### config.mk
export PLATFORM = asap7
export DESIGN_NAME = uart_rx_ctrl
export DESIGN_NICKNAME = d
export VERILOG_FILES = /design/src/rtl/uart_pkg.sv /design/src/rtl/uart_addr_match.sv /design/src/rtl/uart_rx_ctrl.sv
export SDC_FILE = /design/constraint.sdc
export NUM_CORES = 1
export LEC_CHECK = 0
export ABC_CLOCK_PERIOD_IN_PS = 340
export BUFFER_PORTS_ARGS = -buffer_cell BUFx3_ASAP7_75t_R
export CAP_MARGIN = 20
export CORE_MARGIN = 1
export CORE_UTILIZATION = 40
export CORNER = TC
export CTS_CLUSTER_DIAMETER = 10
export DETAILED_ROUTE_END_ITERATION = 8
export HOLD_SLACK_MARGIN = 10.0
export PLACE_DENSITY_LB_ADDON = 0.3
export SLEW_MARGIN = 20
export SYNTH_ARGS = -nofsm -noshare
export SYNTH_HDL_FRONTEND = slang
export SYNTH_HIERARCHICAL = 1
export SYNTH_MINIMUM_KEEP_SIZE = 0
export SYNTH_SLANG_ARGS = --single-unit
### constraint.sdc
# times in ps, capacitances in fF
create_clock -name clk -period 340 [get_ports clk]
set_input_delay 68 -clock clk [delete_from_list [all_inputs] [get_ports clk]]
set_output_delay 68 -clock clk [all_outputs]
set_load 0.5 [all_outputs]
### src/rtl/uart_pkg.sv
// Shared types for the UART receive controller: FSM state encoding and
// SCON serial-mode encodings.
package uart_pkg;

  typedef enum logic [1:0] {
    ST_OFF      = 2'd0,
    ST_LISTEN   = 2'd1,
    ST_SELECTED = 2'd2,
    ST_PASS     = 2'd3
  } rx_state_e;

  localparam logic [1:0] MODE0 = 2'd0;
  localparam logic [1:0] MODE1 = 2'd1;
  localparam logic [1:0] MODE2 = 2'd2;
  localparam logic [1:0] MODE3 = 2'd3;

endpackage

### src/rtl/uart_addr_match.sv
// Combinational slave-address compare. With UART_AUTO_ADDR_EN defined it
// implements given + broadcast matching; otherwise every address matches.
module uart_addr_match (
  input  logic [7:0] rx_data,
  input  logic [7:0] saddr,
  input  logic [7:0] saden,
  output logic       match
);

`ifdef UART_AUTO_ADDR_EN
  logic       given_match;
  logic       bcast_match;
  logic [7:0] bcast_mask;

  assign given_match = ((rx_data & saden) == (saddr & saden));
  // Broadcast: every bit set in saddr|saden must also be set in the frame.
  assign bcast_mask  = saddr | saden;
  assign bcast_match = ((rx_data & bcast_mask) == bcast_mask);
  assign match       = given_match | bcast_match;
`else
  logic unused_addr_inputs;

  assign unused_addr_inputs = ^{rx_data, saddr, saden};
  assign match              = 1'b1;
`endif

endmodule

### src/rtl/uart_rx_ctrl.sv
// UART receive control: SM2 multiprocessor filter FSM, SBUF/RB8 capture and
// RI/overrun flags. Optional macro: UART_AUTO_ADDR_EN (automatic addressing).
module uart_rx_ctrl
  import uart_pkg::*;
(
  input  logic       clk,
  input  logic       rst_n,
  input  logic [1:0] mode,
  input  logic       ren,
  input  logic       sm2,
  input  logic [7:0] saddr,
  input  logic [7:0] saden,
  input  logic       rx_done,
  input  logic [7:0] rx_data,
  input  logic       rb8_in,
  input  logic       ri_clr,
  input  logic       ovr_clr,
  output logic       rx_en,
  output logic [7:0] sbuf,
  output logic       rb8,
  output logic       ri,
  output logic       ovr,
  output logic       selected,
  output logic [1:0] state_dbg
);

  // Interface: rx_done is a one-cycle strobe qualifying rx_data/rb8_in;
  // there is no back-pressure, so a frame arriving while ri is still set is
  // dropped and flagged as overrun. ri_clr/ovr_clr are one-cycle CPU strobes.

  rx_state_e state_q, state_d;
  logic      addr_match;
  logic      frame_pass;
  logic      take_frame;
  logic      addr_mode;

  assign rx_en     = ren;
  assign addr_mode = (mode == MODE2) || (mode == MODE3);

  uart_addr_match u_addr_match (
    .rx_data (rx_data),
    .saddr   (saddr),
    .saden   (saden),
    .match   (addr_match)
  );

  always_comb begin
    frame_pass = 1'b0;
    if (state_q == ST_PASS || !sm2 || mode == MODE0) begin
      frame_pass = 1'b1;
    end else if (mode == MODE1) begin
      frame_pass = rb8_in;
    end else if (state_q == ST_LISTEN) begin
      frame_pass = rb8_in & addr_match;
    end else if (state_q == ST_SELECTED) begin
      frame_pass = !rb8_in || addr_match;
    end
  end

  assign take_frame = rx_done && ren && (state_q != ST_OFF) && frame_pass;

  always_comb begin
    state_d = state_q;
    if (!ren) begin
      state_d = ST_OFF;
    end else if (!sm2) begin
      state_d = ST_PASS;
    end else if (state_q == ST_OFF || state_q == ST_PASS) begin
      state_d = ST_LISTEN;
    end else if (rx_done && addr_mode && rb8_in) begin
      state_d = addr_match ? ST_SELECTED : ST_LISTEN;
    end
  end

  always_ff @(posedge clk or negedge rst_n) begin
    if (!rst_n) begin
      state_q <= ST_OFF;
    end else begin
      state_q <= state_d;
    end
  end

  // In OFF the whole register file holds, including the CPU clears.
  always_ff @(posedge clk or negedge rst_n) begin
    if (!rst_n) begin
      sbuf <= 8'h00;
      rb8  <= 1'b0;
      ri   <= 1'b0;
      ovr  <= 1'b0;
    end else if (state_q != ST_OFF) begin
      if (take_frame) begin
        if (ri && !ri_clr) begin
          ovr <= 1'b1;
        end else begin
          sbuf <= rx_data;
          rb8  <= rb8_in;
          ri   <= 1'b1;
          if (ovr_clr) ovr <= 1'b0;
        end
      end else begin
        if (ri_clr)  ri  <= 1'b0;
        if (ovr_clr) ovr <= 1'b0;
      end
    end
  end

  assign selected  = (state_q == ST_SELECTED);
  assign state_dbg = state_q;

endmodule

## Word-level counts from Yosys, hierarchy flattened

Cells that the tools add are included.

- Eq/ne operators: 8
- Multiplexer cells: 14
- Bitwise logic cells: 1
- Reduce and logical (&&, ||, !) cells: 18

Operator list:

| kind | count |
|---|---|
| 1-bit two-way mux | 10 |
| 2-bit == test, second input constant | 4 |
| 2-bit two-way mux | 4 |
| 1-bit logical AND | 6 |
| 3-bit AND reduction | 2 |
| 2-bit by 1-bit == test with 1-bit output, second input constant | 2 |
| 2-bit logical NOT | 2 |
| 1-bit logical OR | 4 |
| 4-bit by 2-bit inequality test with 1-bit output, second input constant | 1 |
| 2-bit nonzero test | 2 |
| 1-bit logical NOT | 2 |
| 2-bit inequality test, second input constant | 1 |
| 1-bit inverter | 1 |

- Register bits after elaboration: 13
- Input port bits: 34
- Word-level logic and storage cells: 46

## Longest topological paths before layout

Gate-level depths: netlist of run 1.

- Depth in word-level cells: 8
- Mapped depth: 7

## By module

Netlist of run 1, hierarchy kept.

By module, submodules not included:

| module | instances | cells each | area an instance (µm²) | sequential area each (µm²) |
|---|---|---|---|---|
| uart_rx_ctrl | 1 | 75 | 10.483 | 4.928 |
| uart_addr_match | 1 | 2 | 0.117 | 0.000 |

## Worst setup path before layout of run 1

Ideal clock, no wire load.

- Path type: reg2reg
- From: reg state_q[1] (netlist: state_dbg[1])
- To: reg rb8
- Arrival time: 208.3 ps
- Required time: 331.5 ps
- Path slack: 123.2 ps
- Cell stages (with the launch flop): 5
- Path buffers: 0
- Cell sequence: DFFASRHQNx1 > NAND2x1 > AND4x2 > OAI21x1 > AO21x2

- Cells in the longest elaborated chain, start to end: 7

Ends and longest elaborated chain:

| element | RTL line | source |
|---|---|---|
| start: declaration | uart_rx_ctrl.sv:31 | `rx_state_e state_q, state_d;` |
| start signal: assignment | uart_rx_ctrl.sv:79 | `state_q <= state_d;` |
| 2-bit == test | uart_rx_ctrl.sv:55 | `end else if (state_q == ST_SELECTED) begin` |
| 1-bit two-way mux | uart_rx_ctrl.sv:55 |  |
| 1-bit two-way mux | uart_rx_ctrl.sv:53 | `end else if (state_q == ST_LISTEN) begin` |
| 1-bit two-way mux | uart_rx_ctrl.sv:51 | `end else if (mode == MODE1) begin` |
| 1-bit two-way mux | uart_rx_ctrl.sv:49 | `if (state_q == ST_PASS \|\| !sm2 \|\| mode == MODE0) begin` |
| 1-bit logical AND | uart_rx_ctrl.sv:60 | `assign take_frame = rx_done && ren && (state_q != ST_OFF) && frame_pass;` |
| 3-bit AND reduction (no source line) (*) | -- |  |
| end signal: assignment | uart_rx_ctrl.sv:96 | `rb8 <= rb8_in;` |
| end: declaration | uart_rx_ctrl.sv:20 | `output logic rb8,` |

Mark *: on every way between the ends. The rest lies on a longest branch, timed or not.
A chain may end at the register's enable or synchronous reset.

## Worst setup path after layout of run 1

- From: reg state_q[1] (netlist: state_dbg[1])
- To: out selected

- Cells in the longest elaborated chain, start to end: 1

Ends and longest elaborated chain:

| element | RTL line | source |
|---|---|---|
| 2-bit == test | uart_rx_ctrl.sv:107 | `assign selected = (state_q == ST_SELECTED);` |
| end: declaration | uart_rx_ctrl.sv:23 | `output logic selected,` |

Every way passes these cells.

==> impl_metrics.json, run 1 <==
{
  "synthTopCellsByArea": "DFFASRHQNx1 (46%), OA211x2 (9.9%), AO21x2 (8.7%)",
  "num_io_pins": 49,
  "slew_headroom_pct": 74.1,
  "placementRows": 18,
  "clk_latency_ps": 41,
  "rsz0062_at_grt": "false",
  "crit_fanout": 5,
  "die_w_um": 7.15,
  "cts_tree": "built",
  "max-cap-violations": 0,
  "dr.first_iter.drc_count": 27,
  "synth_ff_type": "DFFASRHQNx1",
  "mostFrequentLayoutCells": "BUFx3 (33), INVx1 (15), TIEHIx1 (14)",
  "gp_congestion": 0.494,
  "synth-seq-cells": 13,
  "crit_required_ps": 272,
  "crit_type": "register to output port",
  "tightest_slew_ps": 83.0,
  "dpl.hpwl_um": 174,
  "ctsHoldBuffers": 0,
  "syn2layout_area_growth_pct": 40.7,
  "hold_class": "input port to async pin",
  "dp.cells": 154,
  "fmax_ghz": 3.94,
  "hold_slack_ps": 18.6,
  "multiInputGateArea_um2": 4.37,
  "synth_warnings": 33,
  "syn_area_um2": 10.6,
  "clkTransAtPathRegs_ps": 24,
  "finClkSkew_ps": 2.96,
  "cp-start-kind": "register",
  "seqCellArea_um2": 4.93,
  "cts_sinks": 13,
  "io_buffers": 32,
  "tns_ps": 0,
  "place_ws_ps": 85.0,
  "die_h_um": 7.15,
  "cts_buffer_depth": 2,
  "cts_setup_buffers": 0,
  "p_leak_nw": 10.8,
  "vias": 846,
  "dieArea_um2": 51.1,
  "irDropWorstVdd_v": 0.00326,
  "grt_pass1_vias": 835,
  "syn_avg_cell_area_um2": 0.138,
  "drc": 0,
  "core_region_area_um2": 24.7,
  "cts_buffers": 3,
  "finalWirelength_um": 211,
  "grt_max_degree": 14,
  "ys_seq_area_share_pct": 46.5,
  "nets": 157,
  "drtPass1Iterations": 2,
  "critPathArrivalTime_ps": 186,
  "hold_violations": 0,
  "avgRoutedWirePerCell_um": 1.34,
  "slew_violations": 0,
  "cts-root-buf": "BUFx2",
  "num_antenna_cells": 0,
  "post-route-min-period_ps": 254,
  "initial_core_util_pct": 43.0,
  "final_common_cell": "BUFx3",
  "via_per_inst": 5.35,
  "ys_async_sr_fraction_pct": 100,
  "yosys.area.top_type": "DFFASRHQNx1",
  "grt_pass1_wl_um": 365,
  "cts_repair_resize_count": 0,
  "fillers": 147,
  "setup_slack_ps": 86.3,
  "p_per_area_nw_per_um2": 8560,
  "instances_no_fill": 158,
  "ant_nets": 0,
  "p_total_mw": 0.128,
  "setup_viol": 0,
  "h-tree-depth": 1,
  "fin_crit_sh_pct": 74.6,
  "synth_cell_types": 21,
  "overflow": 0,
  "crit_path_end_kind": "output port",
  "synth.top_cell.area_share_pct": 46.5,
  "grt_usage_pct": 5.64,
  "drive_gt1_share_pct": 50.8,
  "status": "complete, no violations",
  "syn-instance-count": 77
}
[critical path, cell delays in order (launching register included)]
cell and delay [ps]:
DFFASRHQNx1 81, INVx1 21, AND2x2 25, BUFx3 17
[layer usage]
layer / vias up / global-route usage (%) / wire [um]
M5: 0 / 2.79 / 12
M2: 439 / 12.2 / 83
M3: 61 / 10.2 / 92
M4: 17 / 2.81 / 22
M1: 329 / - / -
M6: 0 / 0 / 0
M7: - / 0 / 0
[cell type report]
type	instances	share of cell area [%]
Timing Repair Buffer	33	19.4
Inverter	17	5.18
Sequential cell	13	33.0
Tie cell	14	4.11
Multi-Input combinational cell	41	29.3
Clock buffer	4	1.96
Tap cell	36	7.04
[power by group]
group / leakage [nW] / total [mW] / internal [mW] / switching, mW
logic: 8.41 / 0.0479 / 0.0287 / 0.0191
clock network: 0.273 / 0.0264 / 0.0119 / 0.0145
registers: 2.17 / 0.0534 / 0.0497 / 0.00363
total: 10.8 / 0.128 / 0.0904 / 0.0372
[Yosys cell counts, drive strengths merged, types with 2 or more instances]
library cell,instances
OAI21,3
OA211,9
NAND2,5
AND4,2
AO21,14
TIEHI,2
BUF,4
DFFASRHQN,13
INV,17
AND3,2
[final timing paths]
path                                            endpoint  slack [ps]  cells after the start                startpoint
min in group clk                state_dbg[0]$_DFFE_PN0P_          35                      2                       sm2
worst min-delay path                 sbuf[7]$_DFFE_PN0P_          19                      1                     rst_n
max in group asynchronous            sbuf[0]$_DFFE_PN0P_         305                      1                     rst_n
worst max-delay path                            selected          86                      3  state_dbg[1]$_DFFE_PN0P_
worst min register to register           ovr$_DFFE_PN0P_          68                      2           ovr$_DFFE_PN0P_
worst max register to register       sbuf[0]$_DFFE_PN0P_          97                      4  state_dbg[1]$_DFFE_PN0P_
[through the flow]
stage	area [um2]	util, %
after global placement	14.6	59.3
after detailed placement	14.6	59.3
final	14.9	60.5
after CTS	14.9	60.5
after global routing	14.9	60.5
after floorplan	11.1	-
[logic make-up (layout without fill, tap and decap cells)]
logic type / count (synthesis) / count (layout) / share of synthesized area (%)
AO/OA/AOI/OAI: 29 / 29 / 29.7
buffers and inverters: 21 / 54 / 11.4
flip-flops: 13 / 13 / 46.5
other: 2 / 14 / 0.825
AND/OR/NAND/NOR: 12 / 12 / 11.6
[sequential cells by signal, summed over array words and instances, names as in the netlist]
name,flops
sbuf,8
state_dbg,2
ovr,1
rb8,1
ri,1
Power figures use the tool's default switching activity.
==> inputs of run 2 (changes only) <==
--- a/config.mk
+++ b/config.mk
@@ -5,7 +5,7 @@
 export SDC_FILE = /design/constraint.sdc
 export NUM_CORES = 1
 export LEC_CHECK = 0
-export ABC_CLOCK_PERIOD_IN_PS = 340
+export ABC_CLOCK_PERIOD_IN_PS = 230
 export BUFFER_PORTS_ARGS = -buffer_cell BUFx3_ASAP7_75t_R
 export CAP_MARGIN = 20
 export CORE_MARGIN = 1
==> constraint.sdc (replaced) <==
# times in ps, capacitances in fF
create_clock -name clk -period 230 [get_ports clk]
set_input_delay 46 -clock clk [delete_from_list [all_inputs] [get_ports clk]]
set_output_delay 46 -clock clk [all_outputs]
set_load 0.5 [all_outputs]
==> impl_metrics.json, run 2 (synthesis results as in run 1) <==
{
  "status": "complete, no violations",
  "initial_core_util_pct": 43.0,
  "p_sw_mw": 0.0593,
  "grt_busiest_layer": "M2",
  "fillers": 147,
  "grt_usage_pct": 5.92,
  "rr_startpoint": "state_dbg[0]$_DFFE_PN0P_",
  "crit_path_end_kind": "output port",
  "post-route-min-period_ps": 229,
  "grt_pass1_wl_um": 376,
  "die_h_um": 7.15,
  "drc": 0,
  "largest_reg_flops": 8,
  "nets": 165,
  "grt_pass1_vias": 851,
  "gp_congestion": 0.498,
  "dpl.hpwl_um": 180,
  "setup_viol": 0,
  "place_ws_ps": -7.19,
  "dp.cells": 156,
  "cts-root-buf": "BUFx2",
  "io_buffers": 32,
  "reg2reg_slack_ps": 7,
  "avgRoutedWirePerCell_um": 1.40,
  "syn2layout_area_growth_pct": 50.1,
  "setup_slack_ps": 0.936,
  "overflow": 0,
  "drive_gt1_share_pct": 53.1,
  "placementRows": 18,
  "tightest_slew_ps": 53.8,
  "h-tree-depth": 1,
  "fin_crit_sh_pct": 99.6,
  "crit_type": "register to output port",
  "final_common_cell": "BUFx3",
  "p_total_mw": 0.209,
  "clkTransAtPathRegs_ps": 27,
  "finalInstanceArea_um2": 15.9,
  "via_per_inst": 5.43,
  "ant_nets": 0,
  "cts_sinks": 13,
  "drtPass1Iterations": 3,
  "cts_buffer_depth": 2,
  "placed_cell_area_um2": 14.8,
  "r2r_end": "sbuf[4]$_DFFE_PN0P_",
  "p_int_mw": 0.150,
  "p_leak_nw": 12.1,
  "cp-start-kind": "register",
  "grt_use_m2_pct": 12.8,
  "critPathArrivalTime_ps": 183,
  "finClkSkew_ps": 4.23,
  "tns_ps": 0,
  "reg2reg_depth": 4,
  "hold_class": "input port to async pin",
  "irDropWorstVdd_v": 0.00521,
  "cts_buffers": 3,
  "netSwitchingFraction_pct": 28.3,
  "slew_headroom_pct": 83.2,
  "num_io_pins": 49,
  "clk_latency_ps": 43,
  "use_m4_pct": 2.98,
  "mostFrequentLayoutCells": "BUFx3 (38), INVx1 (15), TIEHIx1 (14)",
  "max-cap-violations": 0,
  "core_region_area_um2": 24.7,
  "final_util_pct": 64.5,
  "die_w_um": 7.15,
  "cts_tree": "built",
  "crit_required_ps": 184,
  "instances_no_fill": 166,
  "share_comb_of_total_power_pct": 36.3,
  "grt_max_degree": 14,
  "rsz0062_at_grt": "true",
  "fmax_ghz": 4.37,
  "dieArea_um2": 51.1,
  "clkPwrFrac_pct": 26.1,
  "dr.first_iter.drc_count": 47,
  "hold_violations": 0,
  "crit_fanout": 4,
  "num_antenna_cells": 0,
  "grt.m3_usage_pct": 10.3,
  "hold_slack_ps": 10.5,
  "finalWirelength_um": 233,
  "vias": 901,
  "slew_violations": 0,
  "p_per_area_nw_per_um2": 13200,
  "seq_power_share_pct": 37.6,
  "top_register": "sbuf"
}
-- run 2: routing by layer --
layer	vias to the layer above	routed length, um	share of wire [%]
M7	-	0	0
M5	0	13	5.6
M4	17	28	12
M3	63	106	45
M2	472	84	36
M6	0	0	0
M1	349	-	-
-- run 2: critical path, cell delays in order (launching register included) --
cell and delay, ps:
DFFASRHQNx1 76, INVx1 21, AND2x2 25, BUFx3 17
-- run 2: how the worst max path moves through the flow --
| stage | start | end | cells past startpoint |
|---|---|---|---|
| finish | state_dbg[1]$_DFFE_PN0P_ | selected | 3 |
| global route | state_dbg[1]$_DFFE_PN0P_ | selected | 3 |
| CTS | state_dbg[1]$_DFFE_PN0P_ | selected | 3 |
| detailed placement | state_dbg[1]$_DFFE_PN0P_ | sbuf[0]$_DFFE_PN0P_ | 4 |
| global placement | state_dbg[1]$_DFFE_PN0P_ | sbuf[0]$_DFFE_PN0P_ | 4 |
| floorplan | state_dbg[1]$_DFFE_PN0P_ | rb8$_DFFE_PN0P_ | 4 |
-- run 2: final cells by class --
class,count,area (um2),area share (%)
Clock buffer,4,0.423,2.66
Inverter,17,0.773,4.86
Multi-Input combinational cell,43,4.72,29.7
Sequential cell,13,4.93,31.0
Tap cell,36,1.05,6.60
Tie cell,14,0.612,3.85
Timing Repair Buffer,39,3.40,21.4
-- run 2: timing repair --
item	in CTS	in global routing
hold endpoints to repair	13	0
setup endpoints to repair	10	6
gates cloned	1	1
pin swaps	1	1
gates resized for setup	1	0
setup buffers	2	1
hold buffers	1	0
-- run 2: power groups by stage --
stage               logic (mW)  registers, mW  clock network (mW)
detailed placement      0.0728         0.0807                   0
global route            0.0804         0.0795              0.0577
global placement        0.0717         0.0804                   0
CTS                     0.0756         0.0788              0.0553
finish                  0.0760         0.0786              0.0547
floorplan               0.0386         0.0801                   0
==> inputs of run 3 (changes only) <==
--- a/config.mk
+++ b/config.mk
@@ -5,7 +5,7 @@
 export SDC_FILE = /design/constraint.sdc
 export NUM_CORES = 1
 export LEC_CHECK = 0
-export ABC_CLOCK_PERIOD_IN_PS = 230
+export ABC_CLOCK_PERIOD_IN_PS = 260
 export BUFFER_PORTS_ARGS = -buffer_cell BUFx3_ASAP7_75t_R
 export CAP_MARGIN = 20
 export CORE_MARGIN = 1
==> constraint.sdc (replaced) <==
# times in ps, capacitances in fF
create_clock -name clk -period 260 [get_ports clk]
set_input_delay 52 -clock clk [delete_from_list [all_inputs] [get_ports clk]]
set_output_delay 52 -clock clk [all_outputs]
set_load 0.5 [all_outputs]
==> impl_metrics.json, run 3 (synthesis results as in run 1) <==
{
  "status": "complete, no violations",
  "drc": 0,
  "largest_reg_flops": 8,
  "grt_max_degree": 14,
  "slowest_delay_ps": 80,
  "cp-start-kind": "register",
  "nets": 158,
  "hold_slack_ps": 17.9,
  "p_per_area_nw_per_um2": 11300,
  "clkPwrFrac_pct": 21.1,
  "ant_nets": 0,
  "top_register": "sbuf",
  "crit_chain": "AO21x1 > NAND3x1 > OAI21x1 > AO21x2",
  "fin_crit_sh_pct": 93.4,
  "worst-path-buf-inv": 0,
  "clkTransAtPathRegs_ps": 25,
  "path_delay_family": "compound AO/OA/AOI/OAI gates",
  "max-cap-violations": 0,
  "num_io_pins": 49,
  "finalWirelength_um": 228,
  "grt_pass1_vias": 820,
  "die_w_um": 7.15,
  "p_leak_nw": 10.9,
  "netSwitchingFraction_pct": 29.9,
  "slew_violations": 0,
  "io_buffers": 32,
  "grt.m3_usage_pct": 10.8,
  "hold_violations": 0,
  "drive_gt1_share_pct": 51.2,
  "cts_repair_resize_count": 0,
  "dieArea_um2": 51.1,
  "dpl.hpwl_um": 186,
  "cts_buffers": 3,
  "p_int_mw": 0.118,
  "dr.first_iter.drc_count": 37,
  "setup_viol": 0,
  "core_region_area_um2": 24.7,
  "gp_congestion": 0.496,
  "irDropWorstVdd_v": 0.00420,
  "p_total_mw": 0.169,
  "finClkSkew_ps": 2.68,
  "clk_latency_ps": 42,
  "critPathArrivalTime_ps": 281,
  "crit_path_end_kind": "register",
  "initial_core_util_pct": 43.0,
  "cts-root-buf": "BUFx2",
  "cts_buffer_depth": 2,
  "seq_power_share_pct": 41.3,
  "grt_busiest_layer": "M2",
  "hold_class": "input port to register",
  "drtPass1Iterations": 2,
  "post-route-min-period_ps": 243,
  "cts_tree": "built",
  "grt_pass1_wl_um": 371,
  "crit_required_ps": 298,
  "via_per_inst": 5.31,
  "tns_ps": 0,
  "rsz0062_at_grt": "false",
  "share_comb_of_total_power_pct": 37.6,
  "avgRoutedWirePerCell_um": 1.43,
  "fmax_ghz": 4.12,
  "overflow": 0,
  "vias": 845,
  "cts_setup_buffers": 0,
  "tightest_slew_ps": 85.0,
  "syn2layout_area_growth_pct": 41.4,
  "h-tree-depth": 1,
  "cts_sinks": 13,
  "slew_headroom_pct": 73.4,
  "num_antenna_cells": 0,
  "use_m4_pct": 3.31,
  "die_h_um": 7.15,
  "mostFrequentLayoutCells": "BUFx3 (33), INVx1 (15), TIEHIx1 (14)",
  "placementRows": 18,
  "grt_usage_pct": 5.82,
  "crit_type": "register to register",
  "cpMaxStageDelayCell": "DFFASRHQNx1",
  "grt_use_m2_pct": 11.8,
  "final_common_cell": "BUFx3",
  "crit_fanout": 11,
  "p_sw_mw": 0.0506
}
run 3: worst reg2reg max path, stage by stage (launching register included):
cell and delay [ps]:
DFFASRHQNx1 80, AO21x1 35, NAND3x1 47, OAI21x1 42, AO21x2 36
run 3: cell type report:
class	count	area, um2
clock buffers	4	0.292
fillers	157	9.68
inverters	17	0.773
multi-input cells	41	4.37
flip-flops and latches	13	4.93
well taps	36	1.05
tie cells	14	0.612
repair buffers	34	2.96
run 3: timing repair:
item | in CTS | in global routing
endpoints found under the setup margin | 0 | 0
hold buffers | 1 | 0
endpoints found under the hold margin | 13 | 0
run 3: through the flow:
| stage | utilization (%) | setup WS (ps) | cell area, um2 | instances |
|---|---|---|---|---|
| after detailed placement | 59.3 | 18.8 | 14.6 | 154 |
| final | 60.8 | 17.1 | 15.0 | 159 |
| after global routing | 60.8 | 7.92 | 15.0 | 159 |
| after global placement | 59.3 | 20.5 | 14.6 | 154 |
| after CTS | 60.8 | 17.6 | 15.0 | 159 |
| after floorplan | - | 43.2 | 11.1 | 89 |
run 3: worst paths after layout:
kind / from / end / slack (ps) / cells past startpoint
max in group asynchronous: rst_n / sbuf[0]$_DFFE_PN0P_ / 226 / 2
min in group asynchronous: rst_n / sbuf[7]$_DFFE_PN0P_ / 18 / 2
min: sm2 / state_dbg[0]$_DFFE_PN0P_ / 18 / 2
min reg2reg: ovr$_DFFE_PN0P_ / ovr$_DFFE_PN0P_ / 68 / 2
max: state_dbg[1]$_DFFE_PN0P_ / sbuf[0]$_DFFE_PN0P_ / 17 / 4
max reg2reg: state_dbg[1]$_DFFE_PN0P_ / sbuf[0]$_DFFE_PN0P_ / 17 / 4
run 3: power groups by stage:
stage | Clock (mW) | Combinational, mW | Sequential [mW]
6_report | 0.0357 | 0.0635 | 0.0698
5_1_grt | 0.0379 | 0.0669 | 0.0704
4_1_cts | 0.0358 | 0.0643 | 0.0699
3_5_place_dp | 0 | 0.0636 | 0.0715
3_3_place_gp | 0 | 0.0628 | 0.0712
2_1_floorplan | 0 | 0.0342 | 0.0708
run 3: per-layer routing:
layer | routed length (um) | up-vias
M4 | 25 | 17
M2 | 81 | 449
M6 | 0 | 0
M7 | 0 | -
M1 | - | 331
M3 | 107 | 48
M5 | 14 | 0
